The PDK used here is ASAP7 with modified .lib files: the timing, capacitance and power values were changed, while the .lef, .gds and wire RC files are unchanged. All results below are for the modified .lib, and differ from what the original PDK gives.

**src/rtl/fp_mac_pkg.sv**
```systemverilog
// Shared types and constants for the FP MAC operand path: reader FSM states,
// default operand/SRAM geometry and the active-low SRAM control levels.
package fp_mac_pkg;

  localparam int unsigned DATA_W = 16;
  localparam int unsigned DEPTH  = 8;
  localparam int unsigned ADDR_W = 4;
  // Width of the presented pair index (covers DEPTH entries).
  localparam int unsigned IDX_W  = 3;

  localparam logic ASSERT_N   = 1'b0;
  localparam logic DEASSERT_N = 1'b1;

  typedef enum logic [2:0] {
    StIdle,
    StAccess,
    StWait,
    StOffer,
    StDone
  } rd_state_e;

endpackage

```
**src/rtl/sram_pair_reader_if.sv**
```systemverilog
// Bus between the pair reader, the two operand SRAMs, the run controller and
// the downstream FP MAC consumer. master = reader side, slave = environment side.
interface sram_pair_reader_if #(
  parameter int unsigned DATA_W = fp_mac_pkg::DATA_W,
  parameter int unsigned ADDR_W = fp_mac_pkg::ADDR_W
);

  logic              start;
  logic              abort;
  logic              cs_a_n;
  logic              cs_b_n;
  logic              oe_a_n;
  logic              oe_b_n;
  logic              we_a_n;
  logic              we_b_n;
  logic [ADDR_W-1:0] addr;
  logic [DATA_W-1:0] data_a_in;
  logic [DATA_W-1:0] data_b_in;
  logic [DATA_W-1:0] op_a;
  logic [DATA_W-1:0] op_b;
  logic [2:0]        op_idx;
  logic              pair_valid;
  logic              pair_ready;
  logic              last;
  logic              busy;
  logic              done;

  modport master (
    input  start, abort, data_a_in, data_b_in, pair_ready,
    output cs_a_n, cs_b_n, oe_a_n, oe_b_n, we_a_n, we_b_n, addr,
           op_a, op_b, op_idx, pair_valid, last, busy, done
  );

  modport slave (
    output start, abort, data_a_in, data_b_in, pair_ready,
    input  cs_a_n, cs_b_n, oe_a_n, oe_b_n, we_a_n, we_b_n, addr,
           op_a, op_b, op_idx, pair_valid, last, busy, done
  );

endinterface

```
**src/rtl/sram_rd_timer.sv**
```systemverilog
// Down-counter that stretches an SRAM read access by WAIT_CYCLES cycles.
// load presets the count; expire is high during the final wait cycle.
module sram_rd_timer #(
  parameter int unsigned WAIT_CYCLES = 2
) (
  input  logic clk,
  input  logic rst,
  input  logic load,
  input  logic dec,
  output logic expire
);

  localparam int unsigned CntW = (WAIT_CYCLES > 1) ? $clog2(WAIT_CYCLES + 1) : 1;

  logic [CntW-1:0] cnt_q, cnt_d;

  // Preset on load, otherwise count down once per wait cycle, saturating at zero.
  always_comb begin
    cnt_d = cnt_q;
    if (load) begin
      cnt_d = CntW'(WAIT_CYCLES);
    end else if (dec && (cnt_q != '0)) begin
      cnt_d = cnt_q - CntW'(1);
    end
  end

  // Count register.
  always_ff @(posedge clk or negedge rst) begin
    if (!rst) begin
      cnt_q <= '0;
    end else begin
      cnt_q <= cnt_d;
    end
  end

  assign expire = (cnt_q == CntW'(1));

endmodule

```
**src/rtl/sram_pair_reader.sv**
```systemverilog
// Read-side sequencer for operand SRAMs A and B. After start it reads entries
// 0..DEPTH-1 of both SRAMs in lockstep and offers each captured pair to the
// FP MAC over pair_valid/pair_ready. Never writes the SRAMs.
// Optional: define SRAM_RD_WAIT_EN to stretch each access by WAIT_CYCLES cycles.
module sram_pair_reader #(
  parameter int unsigned DATA_W = fp_mac_pkg::DATA_W,
  parameter int unsigned DEPTH  = fp_mac_pkg::DEPTH,
  parameter int unsigned ADDR_W = fp_mac_pkg::ADDR_W
`ifdef SRAM_RD_WAIT_EN
  ,
  parameter int unsigned WAIT_CYCLES = 2
`endif
) (
  input logic                clk,
  input logic                rst,
  sram_pair_reader_if.master bus
);

  import fp_mac_pkg::*;

  rd_state_e         state_q, state_d;
  logic [ADDR_W-1:0] addr_q, addr_d;
  logic [DATA_W-1:0] op_a_q, op_b_q;
  logic [IDX_W-1:0]  op_idx_q;
  logic              capture;
  logic              last_idx;
  logic              sram_on;

`ifdef SRAM_RD_WAIT_EN
  logic tmr_load;
  logic tmr_dec;
  logic tmr_expire;

  sram_rd_timer #(
    .WAIT_CYCLES(WAIT_CYCLES)
  ) u_rd_timer (
    .clk   (clk),
    .rst   (rst),
    .load  (tmr_load),
    .dec   (tmr_dec),
    .expire(tmr_expire)
  );
`endif

  assign last_idx = (op_idx_q == IDX_W'(DEPTH - 1));

  // Next-state, address sequencing and capture strobe.
  always_comb begin
    state_d = state_q;
    addr_d  = addr_q;
    capture = 1'b0;
`ifdef SRAM_RD_WAIT_EN
    tmr_load = 1'b0;
    tmr_dec  = 1'b0;
`endif
    if (bus.abort && (state_q != StIdle)) begin
      // Abort beats everything, including a same-cycle acceptance.
      state_d = StIdle;
      addr_d  = '0;
    end else begin
      case (state_q)
        StIdle: begin
          if (bus.start) begin
            state_d = StAccess;
            addr_d  = '0;
          end
        end
        StAccess: begin
`ifdef SRAM_RD_WAIT_EN
          if (WAIT_CYCLES == 0) begin
            capture = 1'b1;
            state_d = StOffer;
          end else begin
            tmr_load = 1'b1;
            state_d  = StWait;
          end
`else
          capture = 1'b1;
          state_d = StOffer;
`endif
        end
        StWait: begin
`ifdef SRAM_RD_WAIT_EN
          tmr_dec = 1'b1;
          if (tmr_expire) begin
            capture = 1'b1;
            state_d = StOffer;
          end
`else
          state_d = StIdle;
          addr_d  = '0;
`endif
        end
        StOffer: begin
          if (bus.pair_ready) begin
            if (last_idx) begin
              state_d = StDone;
              addr_d  = '0;
            end else begin
              state_d = StAccess;
              addr_d  = addr_q + ADDR_W'(1);
            end
          end
        end
        StDone: begin
          state_d = StIdle;
          addr_d  = '0;
        end
        default: begin
          state_d = StIdle;
          addr_d  = '0;
        end
      endcase
    end
  end

  // State, address and captured operand registers.
  always_ff @(posedge clk or negedge rst) begin
    if (!rst) begin
      state_q  <= StIdle;
      addr_q   <= '0;
      op_a_q   <= '0;
      op_b_q   <= '0;
      op_idx_q <= '0;
    end else begin
      state_q <= state_d;
      addr_q  <= addr_d;
      if (capture) begin
        op_a_q   <= bus.data_a_in;
        op_b_q   <= bus.data_b_in;
        op_idx_q <= IDX_W'(addr_q);
      end
    end
  end

  assign sram_on = (state_q == StAccess) || (state_q == StWait);

  assign bus.cs_a_n     = sram_on ? ASSERT_N : DEASSERT_N;
  assign bus.cs_b_n     = sram_on ? ASSERT_N : DEASSERT_N;
  assign bus.oe_a_n     = sram_on ? ASSERT_N : DEASSERT_N;
  assign bus.oe_b_n     = sram_on ? ASSERT_N : DEASSERT_N;
  assign bus.we_a_n     = DEASSERT_N;
  assign bus.we_b_n     = DEASSERT_N;
  assign bus.addr       = addr_q;
  assign bus.op_a       = op_a_q;
  assign bus.op_b       = op_b_q;
  assign bus.op_idx     = op_idx_q;
  assign bus.pair_valid = (state_q == StOffer);
  assign bus.last       = (state_q == StOffer) && last_idx;
  assign bus.busy       = (state_q != StIdle);
  assign bus.done       = (state_q == StDone);

endmodule

```
**src/flat_wrapper.sv**
```systemverilog
// flat-port wrapper written by rule: the top's interface ports become plain ports
module sram_pair_reader_flat import fp_mac_pkg::*;
#(
  parameter int unsigned DATA_W = fp_mac_pkg::DATA_W,
  parameter int unsigned DEPTH  = fp_mac_pkg::DEPTH,
  parameter int unsigned ADDR_W = fp_mac_pkg::ADDR_W

)
  (clk, rst, bus_start, bus_abort, bus_data_a_in, bus_data_b_in, bus_pair_ready, bus_cs_a_n, bus_cs_b_n, bus_oe_a_n, bus_oe_b_n, bus_we_a_n, bus_we_b_n, bus_addr, bus_op_a, bus_op_b, bus_op_idx, bus_pair_valid, bus_last, bus_busy, bus_done);
  sram_pair_reader_if #(.DATA_W(DATA_W), .ADDR_W(ADDR_W)) bus_i ();
  input logic clk;
  input logic rst;
  input wire logic [$bits(bus_i.start)-1:0] bus_start;
  input wire logic [$bits(bus_i.abort)-1:0] bus_abort;
  input wire logic [$bits(bus_i.data_a_in)-1:0] bus_data_a_in;
  input wire logic [$bits(bus_i.data_b_in)-1:0] bus_data_b_in;
  input wire logic [$bits(bus_i.pair_ready)-1:0] bus_pair_ready;
  output wire logic [$bits(bus_i.cs_a_n)-1:0] bus_cs_a_n;
  output wire logic [$bits(bus_i.cs_b_n)-1:0] bus_cs_b_n;
  output wire logic [$bits(bus_i.oe_a_n)-1:0] bus_oe_a_n;
  output wire logic [$bits(bus_i.oe_b_n)-1:0] bus_oe_b_n;
  output wire logic [$bits(bus_i.we_a_n)-1:0] bus_we_a_n;
  output wire logic [$bits(bus_i.we_b_n)-1:0] bus_we_b_n;
  output wire logic [$bits(bus_i.addr)-1:0] bus_addr;
  output wire logic [$bits(bus_i.op_a)-1:0] bus_op_a;
  output wire logic [$bits(bus_i.op_b)-1:0] bus_op_b;
  output wire logic [$bits(bus_i.op_idx)-1:0] bus_op_idx;
  output wire logic [$bits(bus_i.pair_valid)-1:0] bus_pair_valid;
  output wire logic [$bits(bus_i.last)-1:0] bus_last;
  output wire logic [$bits(bus_i.busy)-1:0] bus_busy;
  output wire logic [$bits(bus_i.done)-1:0] bus_done;
  assign bus_i.start = bus_start;
  assign bus_i.abort = bus_abort;
  assign bus_i.data_a_in = bus_data_a_in;
  assign bus_i.data_b_in = bus_data_b_in;
  assign bus_i.pair_ready = bus_pair_ready;
  assign bus_cs_a_n = bus_i.cs_a_n;
  assign bus_cs_b_n = bus_i.cs_b_n;
  assign bus_oe_a_n = bus_i.oe_a_n;
  assign bus_oe_b_n = bus_i.oe_b_n;
  assign bus_we_a_n = bus_i.we_a_n;
  assign bus_we_b_n = bus_i.we_b_n;
  assign bus_addr = bus_i.addr;
  assign bus_op_a = bus_i.op_a;
  assign bus_op_b = bus_i.op_b;
  assign bus_op_idx = bus_i.op_idx;
  assign bus_pair_valid = bus_i.pair_valid;
  assign bus_last = bus_i.last;
  assign bus_busy = bus_i.busy;
  assign bus_done = bus_i.done;
  sram_pair_reader #(.DATA_W(DATA_W), .DEPTH(DEPTH), .ADDR_W(ADDR_W)) u_core (.clk(clk), .rst(rst), .bus(bus_i));
endmodule
```
**config.mk**
```make
export PLATFORM = asap7
export DESIGN_NAME = sram_pair_reader_flat
export DESIGN_NICKNAME = d
export VERILOG_FILES = /design/src/rtl/fp_mac_pkg.sv /design/src/rtl/sram_pair_reader_if.sv /design/src/rtl/sram_rd_timer.sv /design/src/rtl/sram_pair_reader.sv /design/src/flat_wrapper.sv
export SDC_FILE = /design/constraint.sdc
export NUM_CORES = 1
export LEC_CHECK = 0
export BC_NLDM_LIB_FILES = /design/modified/asap7sc7p5t_AO_RVT_FF_nldm_211120.lib /design/modified/asap7sc7p5t_INVBUF_RVT_FF_nldm_220122.lib /design/modified/asap7sc7p5t_OA_RVT_FF_nldm_211120.lib /design/modified/asap7sc7p5t_SIMPLE_RVT_FF_nldm_211120.lib /design/modified/asap7sc7p5t_SEQ_RVT_FF_nldm_220123.lib
export BUFFER_PORTS_ARGS = -buffer_cell BUFx4_ASAP7_75t_R
export CORE_MARGIN = 1.2
export CORE_UTILIZATION = 35
export CORNER = BC
export CTS_CLUSTER_SIZE = 10
export DETAILED_ROUTE_END_ITERATION = 12
export GPL_TIMING_DRIVEN = 0
export PLACE_DENSITY = 0.59
export SLEW_MARGIN = 20
export SYNTH_ARGS = -nofsm -noshare
export SYNTH_HDL_FRONTEND = slang
export SYNTH_SLANG_ARGS = --single-unit
```
**constraint.sdc**
```tcl
# times in ps, capacitances in fF
create_clock -name clk -period 260 [get_ports clk]
set_input_delay 52 -clock clk [delete_from_list [all_inputs] [get_ports clk]]
set_output_delay 52 -clock clk [all_outputs]
set_load 10 [all_outputs]
```
**asap7_excerpts/config.mk**
```make
# Excerpt of asap7/config.mk
# The design's config.mk overrides what is set with ?=.
export DONT_USE_CELLS          = *x1p*_ASAP7* *xp*_ASAP7*
export DONT_USE_CELLS          += SDF* ICG*
export MIN_ROUTING_LAYER       ?= M2
export MIN_CLK_ROUTING_LAYER   ?= M4
export MAX_ROUTING_LAYER       ?= M7
```
**asap7_excerpts/tech.lef**
```lef
# Excerpt of asap7/lef/asap7_tech_1x_201209.lef
LAYER M2
  TYPE ROUTING ;
  DIRECTION HORIZONTAL ;
  WIDTH 0.018 ;
  PITCH 0.045 0.036 ;
END M2
LAYER M3
  TYPE ROUTING ;
  DIRECTION VERTICAL ;
  PITCH 0.036 ;
  WIDTH 0.018 ;
END M3
LAYER M4
  TYPE ROUTING ;
  DIRECTION HORIZONTAL ;
  PITCH 0.048 ;
  WIDTH 0.024 ;
END M4
LAYER M5
  TYPE ROUTING ;
  DIRECTION VERTICAL ;
  PITCH 0.048 ;
  WIDTH 0.024 ;
END M5
LAYER M6
  TYPE ROUTING ;
  DIRECTION HORIZONTAL ;
  PITCH 0.064 ;
  WIDTH 0.032 ;
END M6
LAYER M7
  TYPE ROUTING ;
  DIRECTION VERTICAL ;
  PITCH 0.064 ;
  WIDTH 0.032 ;
  TYPE ROUTING ;
  DIRECTION VERTICAL ;
END M7
# Excerpt of asap7/lef/asap7sc7p5t_28_R_1x_220121a.lef
SITE asap7sc7p5t
  CLASS CORE ;
  SIZE 0.054 BY 0.270 ;
END asap7sc7p5t
```
**asap7_excerpts/setRC.tcl**
```tcl
# Excerpt of asap7/setRC.tcl
# kohm/um and fF/um, for estimates until the routed wires are extracted.
set_layer_rc -layer M2 -resistance 4.62311E-02 -capacitance 1.84542E-01
set_layer_rc -layer M3 -resistance 3.63251E-02 -capacitance 1.53955E-01
set_layer_rc -layer M4 -resistance 2.03083E-02 -capacitance 1.89434E-01
set_layer_rc -layer M5 -resistance 1.93005E-02 -capacitance 1.71593E-01
set_layer_rc -layer M6 -resistance 1.18619E-02 -capacitance 1.76146E-01
set_layer_rc -layer M7 -resistance 1.25311E-02 -capacitance 1.47030E-01
set_wire_rc -signal -resistance 3.23151E-02 -capacitance 1.73323E-01
set_wire_rc -clock -resistance 5.13971E-02 -capacitance 1.44549E-01
```
**asap7_excerpts/modified/cells.lib**
```liberty
/* modified .lib: these are not the original PDK's values */
/* Excerpt of the modified library that the flow read. It holds, for a selection of cell families,
   the type with the most instances after synthesis. It also covers part of the worst setup path
   after layout. Some of that path's arcs have their delay table, with only the index points near
   the path's slews and loads. Further tables are examples, with their first few index points only.
   Units and nominal conditions, the same in each file, are given once. Everything else is left out.
   */
/* /design/modified/asap7sc7p5t_AO_RVT_FF_nldm_211120.lib (modified) */
library (asap7sc7p5t_AO_RVT_FF_nldm_211120) {
  delay_model : table_lookup;
  capacitive_load_unit (1,ff);
  leakage_power_unit : "1pW";
  time_unit : "1ps";
  voltage_unit : "1V";
  input_threshold_pct_fall : 50;
  input_threshold_pct_rise : 50;
  nom_voltage : 0.77;
  output_threshold_pct_fall : 50;
  output_threshold_pct_rise : 50;
  slew_lower_threshold_pct_fall : 10;
  slew_lower_threshold_pct_rise : 10;
  slew_upper_threshold_pct_fall : 90;
  slew_upper_threshold_pct_rise : 90;
  lu_table_template (delay_template_7x7_x1) {
    variable_1 : input_net_transition;
    variable_2 : total_output_net_capacitance;
  }
  power_lut_template (power_template_7x7_x1) {
    variable_1 : input_transition_time;
    variable_2 : total_output_net_capacitance;
  }
  cell (AO21x1_ASAP7_75t_R) {
    area : 0.08748;
    leakage_power () {
      value : 85.2957;
    }
    pin (Y) {
      direction : output;
      function : "(A1 * A2) + (B)";
      timing () {
        related_pin : "A1";
        timing_sense : positive_unate;
        timing_type : combinational;
        cell_rise (delay_template_7x7_x1) {
          index_1 ("5, 10, 20");
          index_2 ("0.72, 1.44");
          values ( \
            "13.7822, 16.3247", \
            "14.7635, 17.3102", \
            "16.3883, 18.9815" \
          );
        }
      }
      internal_power () {
        related_pin : "B";
        when : "(!A1 * !A2)";
        rise_power (power_template_7x7_x1) {
          index_1 ("5, 10");
          index_2 ("0.72, 1.44, 2.88");
          values ( \
            "0.200546, 0.209981, 0.218163", \
            "0.190917, 0.19868, 0.207149" \
          );
        }
      }
    }
    pin (A1) {
      direction : input;
      capacitance : 0.582808;
    }
    pin (A2) {
      direction : input;
      capacitance : 0.596123;
    }
    pin (B) {
      direction : input;
      capacitance : 0.596395;
    }
  }
}
/* /design/modified/asap7sc7p5t_INVBUF_RVT_FF_nldm_220122.lib (modified) */
library (asap7sc7p5t_INVBUF_RVT_FF_nldm_211120) {
  lu_table_template (delay_template_7x7_x1) {
    variable_1 : input_net_transition;
    variable_2 : total_output_net_capacitance;
  }
  cell (BUFx2_ASAP7_75t_R) {
    area : 0.0729;
    leakage_power () {
      value : 67.8433;
    }
    pin (Y) {
      direction : output;
      function : "A";
    }
    pin (A) {
      direction : input;
      capacitance : 0.675139;
    }
  }
  cell (BUFx4_ASAP7_75t_R) {
    area : 0.10206;
    pin (Y) {
      direction : output;
      function : "A";
      timing () {
        related_pin : "A";
        timing_sense : positive_unate;
        timing_type : combinational;
        cell_fall (delay_template_7x7_x1) {
          index_1 ("5, 10, 20");
          index_2 ("5.76, 11.52");
          values ( \
            "19.3612, 23.194", \
            "20.7585, 24.6052", \
            "23.8666, 27.7116" \
          );
        }
      }
    }
    pin (A) {
      direction : input;
      capacitance : 0.6809;
    }
  }
  cell (INVx1_ASAP7_75t_R) {
    area : 0.04374;
    leakage_power () {
      value : 38.4871;
    }
    pin (Y) {
      direction : output;
      function : "!A";
      timing () {
        related_pin : "A";
        timing_sense : negative_unate;
        timing_type : combinational;
        cell_rise (delay_template_7x7_x1) {
          index_1 ("5, 10, 20");
          index_2 ("0.72, 1.44");
          values ( \
            "7.67061, 10.5873", \
            "9.85347, 13.0709", \
            "12.9426, 17.2164" \
          );
        }
      }
    }
    pin (A) {
      direction : input;
      capacitance : 0.902505;
    }
  }
}
/* /design/modified/asap7sc7p5t_OA_RVT_FF_nldm_211120.lib (modified) */
library (asap7sc7p5t_OA_RVT_FF_nldm_211120) {
  lu_table_template (delay_template_7x7_x1) {
    variable_1 : input_net_transition;
    variable_2 : total_output_net_capacitance;
  }
  cell (OA21x2_ASAP7_75t_R) {
    area : 0.10206;
    leakage_power () {
      value : 116.025;
    }
    pin (Y) {
      direction : output;
      function : "(A1 * B) + (A2 * B)";
      timing () {
        related_pin : "A1";
        timing_sense : positive_unate;
        timing_type : combinational;
        cell_rise (delay_template_7x7_x1) {
          index_1 ("5, 10, 20");
          index_2 ("1.44, 2.88");
          values ( \
            "14.9911, 17.4166", \
            "16.3919, 18.818", \
            "19.0775, 21.4786" \
          );
        }
      }
    }
    pin (A1) {
      direction : input;
      capacitance : 0.575072;
    }
    pin (A2) {
      direction : input;
      capacitance : 0.603096;
    }
    pin (B) {
      direction : input;
      capacitance : 0.591779;
    }
  }
}
/* /design/modified/asap7sc7p5t_SIMPLE_RVT_FF_nldm_211120.lib (modified) */
library (asap7sc7p5t_SIMPLE_RVT_FF_nldm_250407) {
  lu_table_template (delay_template_7x7) {
    variable_1 : input_net_transition;
    variable_2 : total_output_net_capacitance;
  }
  power_lut_template (power_template_7x7) {
    variable_1 : input_transition_time;
    variable_2 : total_output_net_capacitance;
  }
  cell (AND2x2_ASAP7_75t_R) {
    area : 0.08748;
    cell_leakage_power : 95.0451;
    leakage_power () {
      value : 95.0451;
    }
    pin (Y) {
      direction : output;
      function : "(A * B)";
      timing () {
        related_pin : "A";
        timing_sense : positive_unate;
        timing_type : combinational;
        cell_fall (delay_template_7x7) {
          index_1 ("40, 80");
          index_2 ("2.88, 5.76");
          values ( \
            "39.786, 45.481", \
            "50.8859, 56.8032" \
          );
        }
      }
      timing () {
        related_pin : "B";
        timing_sense : positive_unate;
        timing_type : combinational;
        cell_fall (delay_template_7x7) {
          index_1 ("10, 20");
          index_2 ("1.44, 2.88, 5.76");
          values ( \
            "22.5787, 25.8316, 31.3763", \
            "27.2159, 30.4467, 36.0157" \
          );
        }
      }
    }
    pin (A) {
      direction : input;
      capacitance : 0.774772;
    }
    pin (B) {
      direction : input;
      capacitance : 0.790505;
    }
  }
  cell (NAND2x1_ASAP7_75t_R) {
    area : 0.08748;
    cell_leakage_power : 45.2741;
    leakage_power () {
      value : 45.2741;
    }
    pin (Y) {
      direction : output;
      function : "(!A) + (!B)";
      timing () {
        related_pin : "A";
        timing_sense : negative_unate;
        timing_type : combinational;
        cell_rise (delay_template_7x7) {
          index_1 ("5, 10");
          index_2 ("0.72, 1.44");
          values ( \
            "6.4366, 8.09848", \
            "7.797, 9.46881" \
          );
        }
      }
    }
    pin (A) {
      direction : input;
      capacitance : 1.44583;
    }
    pin (B) {
      direction : input;
      capacitance : 1.44794;
    }
  }
  cell (NOR2x1_ASAP7_75t_R) {
    area : 0.08748;
    cell_leakage_power : 25.6888;
    leakage_power () {
      value : 25.6888;
    }
    pin (Y) {
      direction : output;
      function : "(!A * !B)";
      timing () {
        related_pin : "A";
        timing_sense : negative_unate;
        timing_type : combinational;
        cell_rise (delay_template_7x7) {
          index_1 ("5, 10");
          index_2 ("0.72, 1.44");
          values ( \
            "8.9924, 11.496", \
            "10.6076, 13.1912" \
          );
        }
      }
      internal_power () {
        related_pin : "B";
        rise_power (power_template_7x7) {
          index_1 ("5, 10");
          index_2 ("0.72, 1.44, 2.88");
          values ( \
            "0.507016, 0.518733, 0.528157", \
            "0.493989, 0.503706, 0.516511" \
          );
        }
      }
    }
    pin (A) {
      direction : input;
      capacitance : 1.30733;
    }
    pin (B) {
      direction : input;
      capacitance : 1.32503;
    }
  }
  cell (OR3x2_ASAP7_75t_R) {
    area : 0.10206;
    cell_leakage_power : 82.2862;
    leakage_power () {
      value : 82.2862;
    }
    pin (Y) {
      direction : output;
      function : "(A) + (B) + (C)";
      timing () {
        related_pin : "A";
        timing_sense : positive_unate;
        timing_type : combinational;
        cell_rise (delay_template_7x7) {
          index_1 ("5, 10");
          index_2 ("1.44, 2.88");
          values ( \
            "11.4554, 13.6661", \
            "12.9758, 15.1842" \
          );
        }
      }
    }
    pin (A) {
      direction : input;
      capacitance : 0.628388;
    }
    pin (B) {
      direction : input;
      capacitance : 0.588609;
    }
    pin (C) {
      direction : input;
      capacitance : 0.617672;
    }
  }
  cell (TIEHIx1_ASAP7_75t_R) {
    area : 0.04374;
    cell_leakage_power : 0.683228;
    leakage_power () {
      value : 0.683228;
    }
    pin (H) {
      direction : output;
      function : "1";
    }
  }
  cell (XOR2x2_ASAP7_75t_R) {
    area : 0.16038;
    cell_leakage_power : 89.9004;
    leakage_power () {
      value : 89.9004;
    }
    pin (Y) {
      direction : output;
      function : "(A * !B) + (!A * B)";
      timing () {
        related_pin : "A";
        timing_sense : non_unate;
        timing_type : combinational;
        cell_rise (delay_template_7x7) {
          index_1 ("5, 10, 20");
          index_2 ("1.44, 2.88, 5.76");
          values ( \
            "27.461, 30.5343, 35.7661", \
            "29.2053, 32.2836, 37.5143", \
            "32.239, 35.3198, 40.5538" \
          );
        }
      }
    }
    pin (A) {
      direction : input;
      capacitance : 0.995826;
    }
    pin (B) {
      direction : input;
      capacitance : 1.08174;
    }
  }
}
/* /design/modified/asap7sc7p5t_SEQ_RVT_FF_nldm_220123.lib (modified) */
library (asap7sc7p5t_SEQ_RVT_FF_nldm_220123) {
  lu_table_template (delay_template_7x7) {
    variable_1 : input_net_transition;
    variable_2 : total_output_net_capacitance;
  }
  power_lut_template (passive_power_template_7x1) {
    variable_1 : input_transition_time;
  }
  cell (DFFASRHQNx1_ASAP7_75t_R) {
    area : 0.37908;
    leakage_power () {
      value : 200.205;
    }
    pin (QN) {
      direction : output;
      function : "IQN";
      timing () {
        related_pin : "CLK";
        timing_sense : non_unate;
        timing_type : rising_edge;
        cell_fall (delay_template_7x7) {
          index_1 ("10, 20, 40");
          index_2 ("5.76, 11.52");
          values ( \
            "60.8211, 77.1331", \
            "63.7665, 80.0756", \
            "68.1192, 84.4383" \
          );
        }
      }
    }
    pin (CLK) {
      direction : input;
      capacitance : 0.659129;
      internal_power () {
        when : "(!D * !RESETN * !SETN * !QN)";
        rise_power (passive_power_template_7x1) {
          index_1 ("5, 10");
          values ( \
            "0.42816, 0.421965" \
          );
        }
      }
    }
    pin (D) {
      direction : input;
      capacitance : 0.816692;
    }
    pin (RESETN) {
      direction : input;
      capacitance : 1.05181;
    }
    pin (SETN) {
      direction : input;
      capacitance : 1.52544;
    }
    ff (IQN,IQNN) {
      clear : "!SETN";
      clocked_on : "CLK";
      next_state : "!D";
      preset : "!RESETN";
    }
  }
}
```
(results with the modified .lib)
# Use of the excerpt's cells after synthesis
# lib_cell count total_area_um2
set synth_cells_by_type {}
lappend synth_cells_by_type {INVx1 46 2.012}
lappend synth_cells_by_type {DFFASRHQNx1 42 15.921}
lappend synth_cells_by_type {AO21x1 36 3.149}
lappend synth_cells_by_type {NOR2x1 36 3.149}
lappend synth_cells_by_type {BUFx2 13 0.948}
lappend synth_cells_by_type {OA21x2 7 0.714}
lappend synth_cells_by_type {NAND2x1 4 0.350}
lappend synth_cells_by_type {AND2x2 3 0.262}
lappend synth_cells_by_type {OR3x2 2 0.204}
lappend synth_cells_by_type {XOR2x2 1 0.160}
lappend synth_cells_by_type {TIEHIx1 1 0.044}
lappend synth_cells_by_type {{types not in the excerpt (13)} 19 2.187}
lappend synth_cells_by_type {{all cells} 210 29.102}

# Cell delays on the worst setup path of the routed design
# With extracted wires. A load is pins plus wire; the timer also models wire resistance, so a delay can differ from the table's value at that load.
dict set report layout_path_start {
  path_type {register -> output}
  launch_clock_arrival_ps 37.7
}
# lib_cell pins edges input_wire_delay_ps in_slew_ps output_load_fF cell_delay_ps
set layout_arcs {}
lappend layout_arcs {DFFASRHQNx1 {CLK to QN} {rise to fall} 0.0 29.1 6.76 68.2}
lappend layout_arcs {AND2x2 {A to Y} {fall to fall} 0.7 49.4 3.23 43.0}
lappend layout_arcs {AND2x2 {B to Y} {fall to fall} 0.1 18.7 0.72 25.0}
lappend layout_arcs {BUFx4 {A to Y} {fall to fall} 0.1 8.0 10.15 22.5}
dict set report layout_path_end {
  arrival_ps 198.5
  required_time_ps 208.0
  slack_ps 9.5
}

(results with the modified .lib)
==> qor.yml <==
irDropWorstVdd_v: 0.00918
drc: 0
max_slew_margin: 0.701
cap_violations: 0
hpwl_um: 464
clock-sinks: 42
synth_cells: 210
wl_m3_um: 255
grt_pass1_wl_um: 1010
n_fill_cell: 478
synth_fa_ha_area_frac: 0
critPathLaunchType: "flop"
clock_latency_ps: 38
synth_common_cells: "INVx1 (46), DFFASRHQNx1 (42), AO21x1 (36), NOR2x1 (36), BUFx2 (13)"
syn_area_sq_um: 29.1
worstPathRequired_ps: 208
swShare: 0.465
area_growth_pct: 44.1
dr.first_iter.drc_count: 42
worstReg2RegStart: "u_core.state_q[0]"
wire_per_inst_um: 1.49
critical_path_class: "reg2out"
hold_viol: 0
synth_most_common_cell: "INVx1"
synthSimpleGateAreaFrac: 0.170
diodes: 0
gp_congestion: 0.504
worst_slew_pin_slew_ps: 95.6
p_switching_mw: 0.942
reg2regPathDepth: 6
period_minus_slack_ps: 250
rsz0062_at_grt: "false"
ys_types: 24
die_x_um: 11.5
setup_viol: 0
synth_warnings: 1
cts-resized-gates: 0
leakagePower_nw: 17.5
synth_xor_area_frac: 0.00551
worstHoldPathType: "in2async"
synth_comb_area_leader: "simple AND/OR/NAND/NOR gates"
num_vias: 2145
fp.dieH_um: 11.5
fin_crit_sh: 0.963
crit_start: "u_core.state_q[0]"
postCtsHoldBufs: 0
cts_max_level: 2
grt_remaining_overflow: 0
path_max_fanout: 7
synth_flop_cell: "DFFASRHQNx1"
synth_compound_area_frac: 0.163
cts_tree: "built"
routed_via_density: 5.24
dpl_cell_area_sq_um: 41.4
power_frac_seq: 0.297
die_area_sq_um: 133
drive_above_1_share: 0.373
clkTransAtPathRegs_ps: 31
start_util: 0.360
pin_count: 86
synthTopCellsByArea: "DFFASRHQNx1 (55%), AO21x1 (11%), NOR2x1 (11%)"
rows: 33
tns_ps: 0
dr.pass1.iters: 2
p_total_mw: 2.03
wl_m2_um: 246
post-cts-setup-buffers: 0
outcome: "finished, final reports clean"
track_usage: 0.0571
cts_buffer_depth: 2
root_buffer: "BUFx2"
cts_buffers: 5
crit_path_end_kind: "output pin"
ant_nets: 0
ys_ff_latch: 42
p_int_mw: 1.08
yosysTopAreaCell: "DFFASRHQNx1"
fin_hold_ws_ps: 17.4
core_area_sq_um: 80.8
combPwrFrac: 0.634
avgSynthCellArea_sq_um: 0.139
fin_area_sq_um: 41.9
ys_async_sr_fraction: 1.00
ys_seq_area_frac: 0.547
clock_power_share: 0.068
final_nets: 380
powerDensity_mw_per_mm2: 48300
crit_arrival_ps: 198
fin_skew_ps: 3.48
wl_m4_um: 69
grt_pass1_vias: 2139
clock.fmax_ghz: 3.99
routed_wl_um: 611
grt_max_degree: 43
maxSlewViolCount: 0
synth.top_cell.area_share: 0.547
portBuffers: 83
cells in the final DEF (no fill, tap or decap), types with 2 or more instances in the layout:
cell and n:
OR3x2 2, AO21x1 36, AND2x2 3, OA21x2 7
TIEHIx1 44, BUFx4 83, INVx1 46, AO32x2 3
OR4x1 2, NOR2x1 36, BUFx2 18, AND3x1 3
DFFASRHQNx1 42, NAND2x1 4, INVx4 2
kinds of logic (layout without fill, tap and decap cells):
group                     Yosys count  count (layout)
AOI/OAI and AO/OA                  50              50
xor gates and xnor gates            1               1
and+or+nand+nor                    54              54
DFF                                42              42
other                               1              44
buffers and inverters              62             152
metrics by stage:
stage	worst slack [ps]	cells	util
finish	9.54	409	0.519
global route	2.67	409	0.519
CTS	8.23	409	0.519
detailed placement	50.4	402	0.512
global placement	51.6	402	0.512
floorplan	43.8	253	-
flip-flops by register name, summed over array words and instances, names as in the netlist:
register           cells
u_core.state_q         3
u_core.bus.op_a       16
u_core.bus.addr        4
u_core.bus.op_b       16
u_core.bus.op_idx      3
critical path, stage by stage (launching register included):
cell,delay [ps]
DFFASRHQNx1,68
AND2x2,43
AND2x2,25
BUFx4,23
power by group through the flow:
stage                     logic (mW)  registers [mW]  clock network [mW]
after floorplan                0.959           0.604                   0
after global placement          1.29           0.612                   0
after detailed placement        1.29           0.613                   0
after CTS                       1.29           0.603               0.144
after global routing            1.32           0.610               0.149
final                           1.28           0.602               0.139
final timing paths:
| path | end | slack (ps) |
|---|---|---|
| min in group clk | u_core.bus.op_b[2] | 27 |
| setup / recovery | bus_done | 10 |
| max in group asynchronous | u_core.bus.op_b[13] | 212 |
| hold reg to reg | u_core.bus.op_idx[2] | 51 |
| setup reg to reg | u_core.bus.op_a[15] | 46 |
| hold / removal | u_core.bus.op_a[14] | 17 |
area by class of cell:
class | instances | area (sq um) | share of cell area
tap | 66 | 1.92 | 0.0459
clock buffer | 6 | 0.481 | 0.0115
inverter | 48 | 2.19 | 0.0522
clock inverter | 1 | 0.0729 | 0.00174
multi-input combinational | 105 | 9.86 | 0.235
tie | 44 | 1.92 | 0.0459
timing repair buffer | 83 | 8.47 | 0.202
sequential | 42 | 15.9 | 0.380
buffer | 14 | 1.09 | 0.0261
metal layers:
metal,part of all wire,global-route usage,vias up
M7,0,0,-
M6,0,0,0
M5,0.065,0.0221,0
M4,0.11,0.0321,42
M3,0.42,0.101,131
M2,0.40,0.128,1116
M1,-,-,856
(Power assumes the default switching activity.)
